$ cat config.mk
export PLATFORM = ihp-sg13g2
export DESIGN_NAME = ov7670_camera_configure
export DESIGN_NICKNAME = d
export VERILOG_FILES = /design/src/rtl/ov7670_camera_configure.sv
export SDC_FILE = /design/constraint.sdc
export NUM_CORES = 1
export LEC_CHECK = 0
export BUFFER_PORTS_ARGS = -buffer_cell sg13g2_buf_2
export CORE_UTILIZATION = 60
export CTS_CLUSTER_SIZE = 4
export DETAILED_ROUTE_END_ITERATION = 8
export PLACE_DENSITY = 0.87
export REMOVE_ABC_BUFFERS = 1
export SLEW_MARGIN = 20
export SYNTH_ARGS = -nofsm -noshare
export SYNTH_HDL_FRONTEND = slang
export SYNTH_SLANG_ARGS = --single-unit
export TNS_END_PERCENT = 50
$ cat constraint.sdc
create_clock -name clk -period 2.1 [get_ports clk]
set_input_delay 0.21 -clock clk [delete_from_list [all_inputs] [get_ports clk]]
set_output_delay 0.21 -clock clk [all_outputs]
set_load 0.02 [all_outputs]
$ cat src/rtl/ov7670_camera_configure.sv
// OV7670 power-up register loader: walks a fixed ROM and writes each entry as a 3-phase SCCB write.
// Optional build macro CAM_CFG_SOFT_RESET_EN prepends a COM7 soft reset and a settle delay.
module ov7670_camera_configure #(
    parameter int unsigned CLK_FREQ  = 100_000_000,
    parameter int unsigned SCCB_FREQ = 100_000,
    parameter logic [7:0]  CAM_ID    = 8'h42,
    parameter int unsigned DELAY_MS  = 10
) (
    input  logic clk,
    input  logic reset,
    input  logic start,
    output logic sioc,
    output logic siod,
    output logic done
);

    localparam int unsigned QUARTER = CLK_FREQ / (4 * SCCB_FREQ);
    localparam int unsigned HALF    = 2 * QUARTER;
    localparam int unsigned BITLEN  = 4 * QUARTER;
    localparam longint unsigned DELAY_CYC64 = (64'(DELAY_MS) * 64'(CLK_FREQ)) / 64'd1000;
    localparam int unsigned DELAY_CYC = 32'(DELAY_CYC64);
    localparam logic [15:0] ENT_END = 16'hFFFF;
    localparam logic [15:0] ENT_DLY = 16'hFFF0;
    localparam logic [4:0]  LAST_BIT = 5'd26;

    typedef enum logic [2:0] {
        S_IDLE, S_START, S_SEND, S_STOP, S_GAP, S_FETCH, S_DELAY, S_DONE
    } state_t;

    state_t      state, state_nxt;
    logic [31:0] cnt;
    logic [4:0]  bitn;
    logic [3:0]  idx;
    logic [15:0] cur;
    logic [15:0] rom_q;
    logic [26:0] frame;
    logic        sioc_d, siod_d, done_d;
    logic        launch;

    // Register table, read sequentially from index 0 until the end marker.
    function automatic logic [15:0] rom(input logic [3:0] a);
`ifdef CAM_CFG_SOFT_RESET_EN
        case (a)
            4'd0:    rom = 16'h1280;
            4'd1:    rom = ENT_DLY;
            4'd2:    rom = 16'h1204;
            4'd3:    rom = 16'h1180;
            4'd4:    rom = 16'h0C00;
            4'd5:    rom = 16'h3E00;
            4'd6:    rom = 16'h0400;
            4'd7:    rom = 16'h40D0;
            4'd8:    rom = 16'h3A04;
            4'd9:    rom = 16'h1418;
            default: rom = ENT_END;
        endcase
`else
        case (a)
            4'd0:    rom = 16'h1204;
            4'd1:    rom = 16'h1180;
            4'd2:    rom = 16'h0C00;
            4'd3:    rom = 16'h3E00;
            4'd4:    rom = 16'h0400;
            4'd5:    rom = 16'h40D0;
            4'd6:    rom = 16'h3A04;
            4'd7:    rom = 16'h1418;
            default: rom = ENT_END;
        endcase
`endif
    endfunction

    assign rom_q  = rom(idx);
    assign frame  = {CAM_ID, 1'b1, cur[15:8], 1'b1, cur[7:0], 1'b1};
    assign launch = ((state == S_IDLE) || (state == S_DONE)) && start;

    // State and output registers.
    always_ff @(posedge clk) begin
        if (reset) begin
            state <= S_IDLE;
            sioc  <= 1'b1;
            siod  <= 1'b1;
            done  <= 1'b0;
        end else begin
            state <= state_nxt;
            sioc  <= sioc_d;
            siod  <= siod_d;
            done  <= done_d;
        end
    end

    // Next-state logic.
    always_comb begin
        state_nxt = state;
        unique case (state)
            S_IDLE:  if (start) state_nxt = S_START;
            S_START: if (cnt == HALF - 1) state_nxt = S_SEND;
            S_SEND:  if ((cnt == BITLEN - 1) && (bitn == LAST_BIT)) state_nxt = S_STOP;
            S_STOP:  if (cnt == HALF - 1) state_nxt = S_GAP;
            S_GAP:   if (cnt == BITLEN - 1) state_nxt = S_FETCH;
            S_FETCH: begin
                if (rom_q == ENT_END)      state_nxt = S_DONE;
                else if (rom_q == ENT_DLY) state_nxt = S_DELAY;
                else                       state_nxt = S_START;
            end
            S_DELAY: if ((33'(cnt) + 33'd1) >= 33'(DELAY_CYC)) state_nxt = S_FETCH;
            S_DONE:  if (start) state_nxt = S_START;
            default: state_nxt = S_IDLE;
        endcase
    end

    // Bus waveform; done follows the next state so it clears on the restart edge.
    always_comb begin
        sioc_d = 1'b1;
        siod_d = 1'b1;
        done_d = (state_nxt == S_DONE);
        case (state)
            S_START: siod_d = (cnt < QUARTER);
            S_SEND: begin
                sioc_d = (cnt >= HALF);
                siod_d = frame[LAST_BIT - bitn];
            end
            S_STOP: begin
                sioc_d = (cnt >= QUARTER);
                siod_d = 1'b0;
            end
            default: ;
        endcase
    end

    // Phase counter, bit counter and table pointer.
    always_ff @(posedge clk) begin
        if (reset) begin
            cnt  <= '0;
            bitn <= '0;
            idx  <= '0;
            cur  <= '0;
        end else begin
            if ((state_nxt != state) || (state == S_IDLE) || (state == S_DONE))
                cnt <= '0;
            else if ((state == S_SEND) && (cnt == BITLEN - 1))
                cnt <= '0;
            else
                cnt <= cnt + 32'd1;

            if ((state != S_SEND) || (state_nxt != S_SEND))
                bitn <= '0;
            else if (cnt == BITLEN - 1)
                bitn <= bitn + 5'd1;

            if (launch) begin
                cur <= rom(4'd0);
                idx <= 4'd1;
            end else if ((state == S_FETCH) && (rom_q != ENT_END)) begin
                cur <= rom_q;
                idx <= idx + 4'd1;
            end
        end
    end

endmodule

* Word level (Yosys, flattened, before mapping)
Memories as Yosys holds them, arrays and structs flattened. Cells that the tools add are included.
Operators by class: muxes and demuxes 18, reduce and logical (&&, ||, !) cells 14, eq/ne operators 17, $add $sub $neg 5, $lt $le $gt $ge 5
Operator list (number):
- adder 32 x 1 -> 33 bit (second input constant) | 1
- greater-or-equal comparator 33 x 20 -> 1 bit (second input constant) | 1
- adder 32 x 1 -> 32 bit (second input constant) | 1
- equality test 16 bit (second input constant) | 2
- equality test 32 x 10 -> 1 bit (second input constant) | 1
- equality test 32 x 9 -> 1 bit (second input constant) | 1
- greater-or-equal comparator 32 x 8 -> 1 bit (second input constant) | 1
- greater-or-equal comparator 32 x 9 -> 1 bit (second input constant) | 1
- < comparator 32 x 8 -> 1 bit (second input constant) | 1
- 2-to-1 mux 13 bit | 2
- 2-to-1 mux 3 bit | 8
- one-hot mux 3 bit (7 select lines) | 1
- 2-to-1 mux 16 bit | 1
- != test 16 bit (second input constant) | 1
- equality test 3 bit (second input constant) | 5
- equality test 3 x 2 -> 1 bit (second input constant) | 2
- < comparator 5 x 6 -> 1 bit (second input constant) | 1
- != test 3 x 2 -> 1 bit (second input constant) | 2
- OR reduction 2 bit | 3
- adder 5 x 1 -> 5 bit (second input constant) | 1
- binary-select mux 1 bit (select 5 bit) | 1
- equality test 5 bit (second input constant) | 1
- subtractor 5 bit (first input constant) | 1
- adder 4 x 1 -> 4 bit (second input constant) | 1
- 10 further kinds | 18
Word-level totals: input port bits 3, register bits after elaboration 63, output and inout port bits 3, logic and storage cells 70, memories 1, memory bits (read-only) 96
Memory list:
- (name not given) | words 8, width 12, read ports 1, clocked after memory_dff 0, write ports 0, line 57 | case (a)

* Depth between registers and ports, before layout
Gate-level depths: netlist (run 1). An unclocked memory read counts as a cell.
word-level depth 10, mapped depth 12, gate-level depth less buffers 7

* Worst setup path before layout (run 1)
No wires, ideal clock.
path kind register to register, from register cnt[3], to register cnt[31], setup slack 0.361 ns, path buffers 5, arrival 1.612 ns, period minus slack after synthesis 1.739 ns, cell stages (with the launch flop) 13, cells stage by stage dfrbpq_1 -> buf_16 -> and4_1 -> buf_8 -> nand4_1 -> buf_4 -> nor4_2 -> mux2_1 -> and4_2 -> a21oi_2 -> buf_8 -> buf_16 -> nor3_2
Between the ends: word-level cells in the longest chain between the ends 8
RTL lines:
- start: declaration | line 31 | logic [31:0] cnt;
- start signal: assignment | line 142 | cnt <= cnt + 32'd1;
- adder 32 x 1 -> 33 bit or equality test 32 x 10 -> 1 bit (tied branches)
- greater-or-equal comparator 33 x 20 -> 1 bit or logical AND 1 bit (tied branches) | line 104, 96
- 2-to-1 mux 3 bit (on tied branches) | line 104, 96
- one-hot mux 3 bit (7 select lines) | line 93 | unique case (state)
- != test 3 bit | line 137 | if ((state_nxt != state) || (state == S_IDLE) || (state == S_DONE))
- logical OR 1 bit (2 in a row) | line 137
- OR reduction 3 bit (no line)
Several ways; a longest one is shown, not always the timed one. A chain may end at the register's enable or synchronous reset.

* Worst setup path after layout (run 1)
from register cnt[4], to register cnt[18]
The elaborated chain is that of the path after synthesis.

==> out/metrics.yaml, run 1 <==
status: "complete, but fails checks"
violations: "max-fanout violations"
synth_cell_types: 37
gp_congestion: 0.471
report.final.slew_viol_count: 0
skew_ns: 0.00425
wl_metal2_um: 5870
antenna_cells: 0
drt_wl_total_um: 10800
initial_core_util_pct: 61.9
cp-start-kind: "register"
synth.most_common_cell: "dfrbpq_1"
die_area_sq_um: 20600
min_period_ns: 1.97
p_per_area_nw_per_um2: 329
synth_commonest_cells: "dfrbpq_1, nand2_1, nor2_1"
viasPerCell: 6.15
path_cells: "and4_2 -> nand4_1 -> buf_1 -> nor3_2 -> mux2_2 -> and4_2 -> a21oi_2 -> buf_8 -> buf_2 -> nor3_2"
drive_above_1_share_pct: 11.9
yosys_warnings: 1
cp.arrival_ns: 2.17
slowest_stage: "dfrbpq_1"
portBuffers: 5
cts_buffer_depth: 2
drt-initial-drc-count: 245
fin_nets: 520
synth_comb_area_leader: "simple AND/OR/NAND/NOR gates"
setup_viol_count_final: 0
cts.sinks: 59
synth_top_area_share_pct: 40.9
report.power.total_mw: 2.50
syn_inst: 445
synth.area.mux_share_pct: 1.62
required_ns: 2.30
slew_headroom_pct: 83.4
path_class: "reg2reg"
finalCritPeriodShare_pct: 93.9
antenna_found_initial: 0
path_clk_slew_ns: 0.03
die-width_um: 144
cts_htree_levels: 4
worst_pin_slew_ns: 0.416
drt_first_pass_iters: 4
routedWlPerCell_um: 20.7
synth-main-ff-cell: "dfrbpq_1"
max_stage_delay_ns: 0.25
clk_latency_ns: 0.33
timing.fmax_ghz: 0.507
synth-simple-area-share_pct: 31.3
die_h_um: 144
hold_viol_final: 0
well_tap_count: 0
wl_metal4_um: 609
drv_fanout: 1
drc_errors: 0
synth.top_cells.by_area: "dfrbpq_1, nor3_2, a21oi_1"
whs_ns: 0.0953
cellLeakagePower_nw: 277
num_io_pins: 6
cp_max_fo: 8
ys_seq_area_share_pct: 40.9
fp.coreArea_sq_um: 11400
end_kind: "register"
ir_drop_v: 0.00374
maxCapViolCount: 0
synth_compound_area_share_pct: 8.13
grt_pass1_wl_um: 18200
grt_max_degree: 17
vias: 3200
grt-ovfl-total: 0
grt_setup_unrepaired: "no"
rows: 28
first_global_vias: 3059
synthesis.area_sq_um: 7070
yosys.area.top_type: "dfrbpq_1"
grt_usage_pct: 7.80
postRouteAntennaNets: 0
synth_xor_area_share_pct: 8.01
hold_buffers: 0
numCtsBuffers: 17
clk_root_buffer_cell: "buf_4"
wl_metal3_um: 4300
postSynthAreaPerCell_sq_um: 15.9
hp-class: "in2reg"
ys_seq_elements: 59
area_delta_synth_final_pct: 7.44
tritoncts: "built"
hpwlAfterDp_um: 8160
[kinds of logic after synthesis]
logic type                count (synthesis)
and+or+nand+nor                         222
xor gates and xnor gates                 39
other                                     1
muxes                                     5
DFF                                      59
buffers and inverters                    58
AOI/OAI and AO/OA                        61
[what timing repair did]
| action | 4_1_cts | 5_1_grt |
|---|---|---|
| setup endpoints to repair | 0 | 22 |
| setup buffers | 0 | 2 |
| resized for setup | 0 | 2 |
[through the flow]
stage                     setup WS (ns)  area (sq um)  cells  utilization [%]  setup TNS, ns
final                             0.127          7600    520             66.5              0
after global routing             0.0165          7600    520             66.5              0
after CTS                        0.0619          7580    518             66.3              0
after detailed placement         0.0907          7160    496             62.6              0
after global placement            0.179          7160    496             62.6              0
after floorplan                 -0.0625          6870    460                -         -0.961
[power by group]
part           internal (mW)  switching (mW)
Sequential              1.53         0.00689
Combinational         0.0163          0.0442
Clock                  0.580           0.326
[path summary, 6_finish.rpt]
kind,start,end,slack [ns],cells past startpoint
max reg2reg,cnt[4]$_SDFF_PP0_,cnt[18]$_SDFF_PP0_,0.13,10
min,start,done$_SDFF_PP0_,0.1,3
min reg2reg,cur[13]$_SDFFE_PP0P_,cur[13]$_SDFFE_PP0P_,0.30,2
max,cnt[4]$_SDFF_PP0_,cnt[18]$_SDFF_PP0_,0.13,10
[layer usage]
| layer | GRT usage, % | vias to the layer above | part of all wire (%) |
|---|---|---|---|
| Metal5 | 0 | - | 0 |
| Metal4 | 0.159 | 0 | 5.6 |
| Metal3 | 10.9 | 126 | 40 |
| Metal2 | 21.4 | 1414 | 54 |
| Metal1 | - | 1660 | - |
[registers in the layout, indices dropped and copies added, names as in the netlist]
signal  cells
cnt        32
cur        12
bitn        5
idx         4
state       3
done        1
sioc        1
siod        1
[worst max-delay path: cells and delay by family, from the launching register on]
kind	cells	cell delay (ns)
DFF	1	0.25
and+or+nand+nor	5	0.90
AOI/OAI and AO/OA	1	0.09
buffers and inverters	3	0.42
muxes	1	0.17
[layout make-up]
cell class	count	area, sq um
flip-flops and latches	59	2890
clock inverters	5	27.2
repair buffers	38	310
clock buffers	17	392
fillers	554	3830
multi-input cells	327	3470
tie cells	59	428
inverters	15	81.6
[layout by cell type, fill, tap and decap left out, types with 10 or more instances in the layout]
| cell type | Yosys | layout |
|---|---|---|
| nor2b_1 | 12 | 12 |
| nand3_1 | 19 | 19 |
| dfrbpq_1 | 59 | 59 |
| tiehi | 1 | 59 |
| nand2_1 | 41 | 41 |
| buf_1 | 20 | 27 |
| a21oi_1 | 34 | 34 |
| nor3_1 | 20 | 20 |
| nor2_1 | 40 | 40 |
| o21ai_1 | 19 | 19 |
| and2_1 | 10 | 10 |
| nor3_2 | 20 | 20 |
| xnor2_1 | 19 | 19 |
| buf_2 | 2 | 10 |
| xor2_1 | 20 | 20 |
| nand4_1 | 12 | 12 |
| inv_1 | 15 | 20 |
| buf_8 | 7 | 17 |
| nor4_1 | 12 | 12 |
Note: power is estimated with default switching activity, not from simulation.
==> inputs of run 2 (changes only) <==
==> constraint.sdc (replaced) <==
create_clock -name clk -period 2.1 [get_ports clk]
set_input_delay 0 -clock clk [delete_from_list [all_inputs] [get_ports clk]]
set_output_delay 0 -clock clk [all_outputs]
set_load 0.02 [all_outputs]
==> run 2 against run 1 <==
Against the previous run:
- the run still ends with max-fanout violations unresolved
- count of clock-buffer cells in the layout stayed put
- flip-flop and latch count stayed put
- cell count is 0.38% higher
- critical path type unchanged
==> out/metrics.yaml, run 2 (synthesized netlist as in run 1, its figures left out) <==
status: "complete, but fails checks"
violations: "max-fanout violations"
hp-class: "in2reg"
die-width_um: 144
end_kind: "register"
setup_viol_count_final: 0
path_clk_slew_ns: 0.03
grt_pass1_wl_um: 18200
routedWlPerCell_um: 20.9
rr_worst_depth: 10
r2r-end: "cnt[16]$_SDFF_PP0_"
design_area_sq_um: 7630
multi_input_area_sq_um: 3470
fp.coreArea_sq_um: 11400
hold_viol_final: 0
cp.arrival_ns: 2.18
cellLeakagePower_nw: 276
tritoncts: "built"
wl_metal2_um: 5890
die_h_um: 144
area_delta_synth_final_pct: 7.90
path_class: "reg2reg"
wl_metal3_um: 4400
report.power.total_mw: 2.51
required_ns: 2.30
maxCapViolCount: 0
largestRegisters: "cnt (32), cur (12), bitn (5)"
final.fill_count: 552
place_area_sq_um: 7160
grt-ovfl-total: 0
antenna_cells: 0
setup_tns_ns: 0
report.final.slew_viol_count: 0
grt_usage_pct: 7.85
fin_nets: 522
grt_max_degree: 17
cp-start-kind: "register"
hpwlAfterDp_um: 8160
seq_area_sq_um: 2890
largest_reg_flops: 32
rows: 28
r2r_setup_slack_ns: 0.12
cts.sinks: 59
drt_first_pass_iters: 4
drt_wl_total_um: 10900
min_to: "done$_SDFF_PP0_"
num_io_pins: 6
clk_root_buffer_cell: "buf_4"
drt-initial-drc-count: 239
slew_headroom_pct: 82.7
first_global_vias: 3066
vias: 3237
min_from: "start"
timing.rr.start: "cnt[4]$_SDFF_PP0_"
min_period_ns: 1.98
cts_htree_levels: 4
cts_buffer_depth: 2
clk_latency_ns: 0.34
timing.fmax_ghz: 0.505
cp_max_fo: 8
finalCritPeriodShare_pct: 94.3
die_area_sq_um: 20600
drv_fanout: 1
worst_pin_slew_ns: 0.435
p_per_area_nw_per_um2: 329
hold_depth: 4
skew_ns: 0.00321
portBuffers: 5
regMostFlops: "cnt"
postRouteAntennaNets: 0
well_tap_count: 0
final_cell_mix: "dfrbpq_1, tiehi, nand2_1"
drc_errors: 0
numCtsBuffers: 17
drive_above_1_share_pct: 11.9
antenna_found_initial: 0
grt_setup_unrepaired: "no"
gp_congestion: 0.471
ir_drop_v: 0.00388
viasPerCell: 6.20
final_util_pct: 66.7
wl_metal4_um: 616
initial_core_util_pct: 61.9
## run 2: changes by cell type in the layout (fill, tap and decap cells not counted), sizes merged
cell / before / now
dlygate4sd3: 0 / 2
## run 2: repair_timing
item	in CTS	in global routing
gates resized for setup	0	2
endpoints found under the hold margin	8	0
setup buffers	0	2
hold buffers	2	0
setup endpoints to repair	0	22
## run 2: how the worst max path moves through the flow
stage                           start                  to  slack (ns)  depth (start not counted)
finish              cnt[4]$_SDFF_PP0_  cnt[16]$_SDFF_PP0_        0.12                         10
CTS                 cnt[4]$_SDFF_PP0_  cnt[16]$_SDFF_PP0_        0.06                         10
detailed placement  cnt[4]$_SDFF_PP0_  cnt[30]$_SDFF_PP0_        0.09                         10
floorplan           cnt[2]$_SDFF_PP0_  cnt[10]$_SDFF_PP0_       -0.06                          7
global route        cnt[2]$_SDFF_PP0_  cnt[16]$_SDFF_PP0_       0.007                         10
global placement    cnt[3]$_SDFF_PP0_  cnt[30]$_SDFF_PP0_        0.18                         10
## run 2: critical path, stage by stage (launching register included)
cell and delay [ns]:
dfrbpq_1 0.25, and4_2 0.24, nand4_1 0.12, buf_1 0.17, nor3_2 0.23, mux2_2 0.17, and4_2 0.21, a21oi_2 0.09
buf_8 0.11, buf_2 0.15, nor3_2 0.11
## run 2: layer usage
layer | vias up | part of all wire [%] | GRT usage, %
Metal2 | 1439 | 54 | 21.6
Metal4 | 0 | 5.7 | 0.159
Metal1 | 1663 | - | -
Metal5 | - | 0 | 0
Metal3 | 135 | 40 | 10.9
## run 2: metrics by stage
stage	hold slack, ns	setup slack, ns	cells
2_1_floorplan	0.0527	-0.0625	460
3_3_place_gp	0.223	0.179	496
3_5_place_dp	0.224	0.0907	496
4_1_cts	0.243	0.0619	520
5_1_grt	0.222	0.00691	522
6_report	0.248	0.119	522
## run 2: cell type report
cell class                      count  share of cell area [%]
Clock buffer                       17                    5.14
Clock inverter                      5                   0.357
Inverter                           15                    1.07
Multi-Input combinational cell    327                    45.4
Sequential cell                    59                    37.9
Tie cell                           59                    5.61
Timing Repair Buffer               40                    4.49
## run 2: report_power, final
group / total (mW) / switching [mW] / internal (mW)
clock network: 0.912 / 0.332 / 0.581
registers: 1.53 / 0.00691 / 1.53
logic: 0.0627 / 0.0444 / 0.0183
==> inputs of run 3 (changes only) <==
- RECOVER_POWER: not set -> 25
==> run 3 against run 2 <==
Against the previous run:
- the run still ends with max-fanout violations unresolved
- register-to-register slack barely moved
- cell count unchanged
- core utilization is essentially flat
- sequential power hardly changed
- critical path depth stayed put
- via count about the same
- maximum frequency is the same
- count of clock-buffer cells in the layout unchanged
- routed wire length is 0.10% lower
- combinational power hardly changed
- critical endpoint unchanged
==> out/metrics.yaml, run 3 (synthesized netlist as in run 1, its figures left out) <==
path_cells: "and4_2 -> nand4_1 -> buf_1 -> nor3_2 -> mux2_2 -> and4_2 -> a21oi_2 -> buf_8 -> buf_2 -> nor3_2"
vias: 3236
instances_no_fill: 522
routedWlPerCell_um: 20.9
setup_viol_count_final: 0
antenna_cells: 0
ir_drop_v: 0.00388
finalCritPeriodShare_pct: 94.3
violations: "max-fanout violations"
end_kind: "register"
placed_cells: 496
postRouteAntennaNets: 0
largestRegisters: "cnt (32), cur (12), bitn (5)"
viasPerCell: 6.20
grt-ovfl-total: 0
cts_buffer_depth: 2
r2r_setup_slack_ns: 0.12
die_area_sq_um: 20600
final.fill_count: 554
p_per_area_nw_per_um2: 329
r2r-end: "cnt[16]$_SDFF_PP0_"
pwr-share-comb_pct: 2.5
endpoint: "cnt[16]$_SDFF_PP0_"
area_delta_synth_final_pct: 7.83
slowest_stage: "dfrbpq_1"
cts_htree_levels: 4
fin_nets: 522
min_period_ns: 1.98
worst_pin_slew_ns: 0.435
rr_worst_depth: 10
first_global_vias: 3066
startpoint: "cnt[4]$_SDFF_PP0_"
rows: 28
cp.depth: 10
cp-start-kind: "register"
max_stage_delay_ns: 0.25
grt_usage_pct: 7.85
drive_above_1_share_pct: 11.3
cp_max_fo: 8
largest_reg_flops: 32
well_tap_count: 0
hp-class: "in2reg"
clk_latency_ns: 0.34
tritoncts: "built"
worst-path-buf-inv: 3
report.power.total_mw: 2.51
hold_depth: 4
status: "complete, but fails checks"
required_ns: 2.30
num_io_pins: 6
drv_fanout: 1
grt_setup_unrepaired: "no"
clk_root_buffer_cell: "buf_4"
report.final.slew_viol_count: 0
die-width_um: 144
drc_errors: 0
path_class: "reg2reg"
crit_family: "simple AND/OR/NAND/NOR gates"
drt-initial-drc-count: 238
cts.sinks: 59
drt_wl_total_um: 10900
grt_max_degree: 17
hold_viol_final: 0
skew_ns: 0.00322
timing.fmax_ghz: 0.505
seq_power_share_pct: 61.1
switching_share_pct: 15.3
drt_first_pass_iters: 4
final_cell_mix: "dfrbpq_1, tiehi, nand2_1"
path_clk_slew_ns: 0.03
portBuffers: 5
die_h_um: 144
antenna_found_initial: 0
slew_headroom_pct: 82.7
cp.arrival_ns: 2.18
pwr-share-clk_pct: 36.4
hpwlAfterDp_um: 8160
initial_core_util_pct: 61.9
maxCapViolCount: 0
gp_congestion: 0.471
cellLeakagePower_nw: 276
regMostFlops: "cnt"
p_int_mw: 2.13
grt_pass1_wl_um: 18200
timing.rr.start: "cnt[4]$_SDFF_PP0_"
numCtsBuffers: 17
power_switching_mw: 0.383
fp.coreArea_sq_um: 11400
run 3: changes by cell type in the layout (fill, tap and decap cells not counted):
cell   previous run  this run
buf_1            27        30
buf_2            10         7
run 3: worst min path at each step:
stage          startpoint                    to  slack (ns)
2_1_floorplan       reset  cur[12]$_SDFFE_PP0P_        0.05
3_3_place_gp        start       done$_SDFF_PP0_        0.22
3_5_place_dp        start       done$_SDFF_PP0_        0.22
4_1_cts             start       done$_SDFF_PP0_        0.24
5_1_grt             start       done$_SDFF_PP0_        0.22
6_report            start       done$_SDFF_PP0_        0.25
run 3: power groups by stage:
| stage | Clock, mW | Sequential [mW] | Combinational [mW] |
|---|---|---|---|
| 2_1_floorplan | 0 | 1.55 | 0.0390 |
| 3_3_place_gp | 0 | 1.55 | 0.0563 |
| 3_5_place_dp | 0 | 1.55 | 0.0577 |
| 4_1_cts | 0.928 | 1.53 | 0.0605 |
| 5_1_grt | 0.993 | 1.53 | 0.0714 |
| 6_report | 0.912 | 1.53 | 0.0627 |
run 3: metrics by stage:
step	setup TNS [ns]	setup WS, ns	utilization, %	hold WS [ns]	cell area [sq um]
6_report	0	0.119	66.7	0.248	7620
5_1_grt	0	0.00691	66.7	0.222	7620
4_1_cts	0	0.0619	66.6	0.243	7610
3_5_place_dp	0	0.0907	62.6	0.224	7160
3_3_place_gp	0	0.179	62.6	0.223	7160
2_1_floorplan	-0.961	-0.0625	-	0.0527	6870
run 3: tightest hold or removal path, stage by stage:
cell,delay [ns]
dlygate4sd3_1,0.35
buf_2,0.08
and2_1,0.09
nor4_1,0.03
run 3: layout make-up:
type / instances / area [sq um] / share of cell area (%)
Clock buffer: 17 / 392 / 5.14
Inverter: 15 / 81.6 / 1.07
Sequential cell: 59 / 2890 / 37.9
Timing Repair Buffer: 40 / 337 / 4.43
Clock inverter: 5 / 27.2 / 0.357
Multi-Input combinational cell: 327 / 3470 / 45.5
Tie cell: 59 / 428 / 5.62
run 3: repair_timing:
action                                  4_1_cts  5_1_grt
resized for setup                             0        2
setup buffers                                 0        2
endpoints found under the setup margin        0       22
hold endpoints to repair                      8        0
hold buffers                                  2        0
run 3: metal layers:
metal | global-route usage [%] | share of wire (%) | wire length (um) | up-vias
Metal1 | - | - | - | 1663
Metal2 | 21.6 | 54 | 5880 | 1439
Metal3 | 10.9 | 40 | 4390 | 134
Metal4 | 0.159 | 5.7 | 616 | 0
Metal5 | 0 | 0 | 0 | -
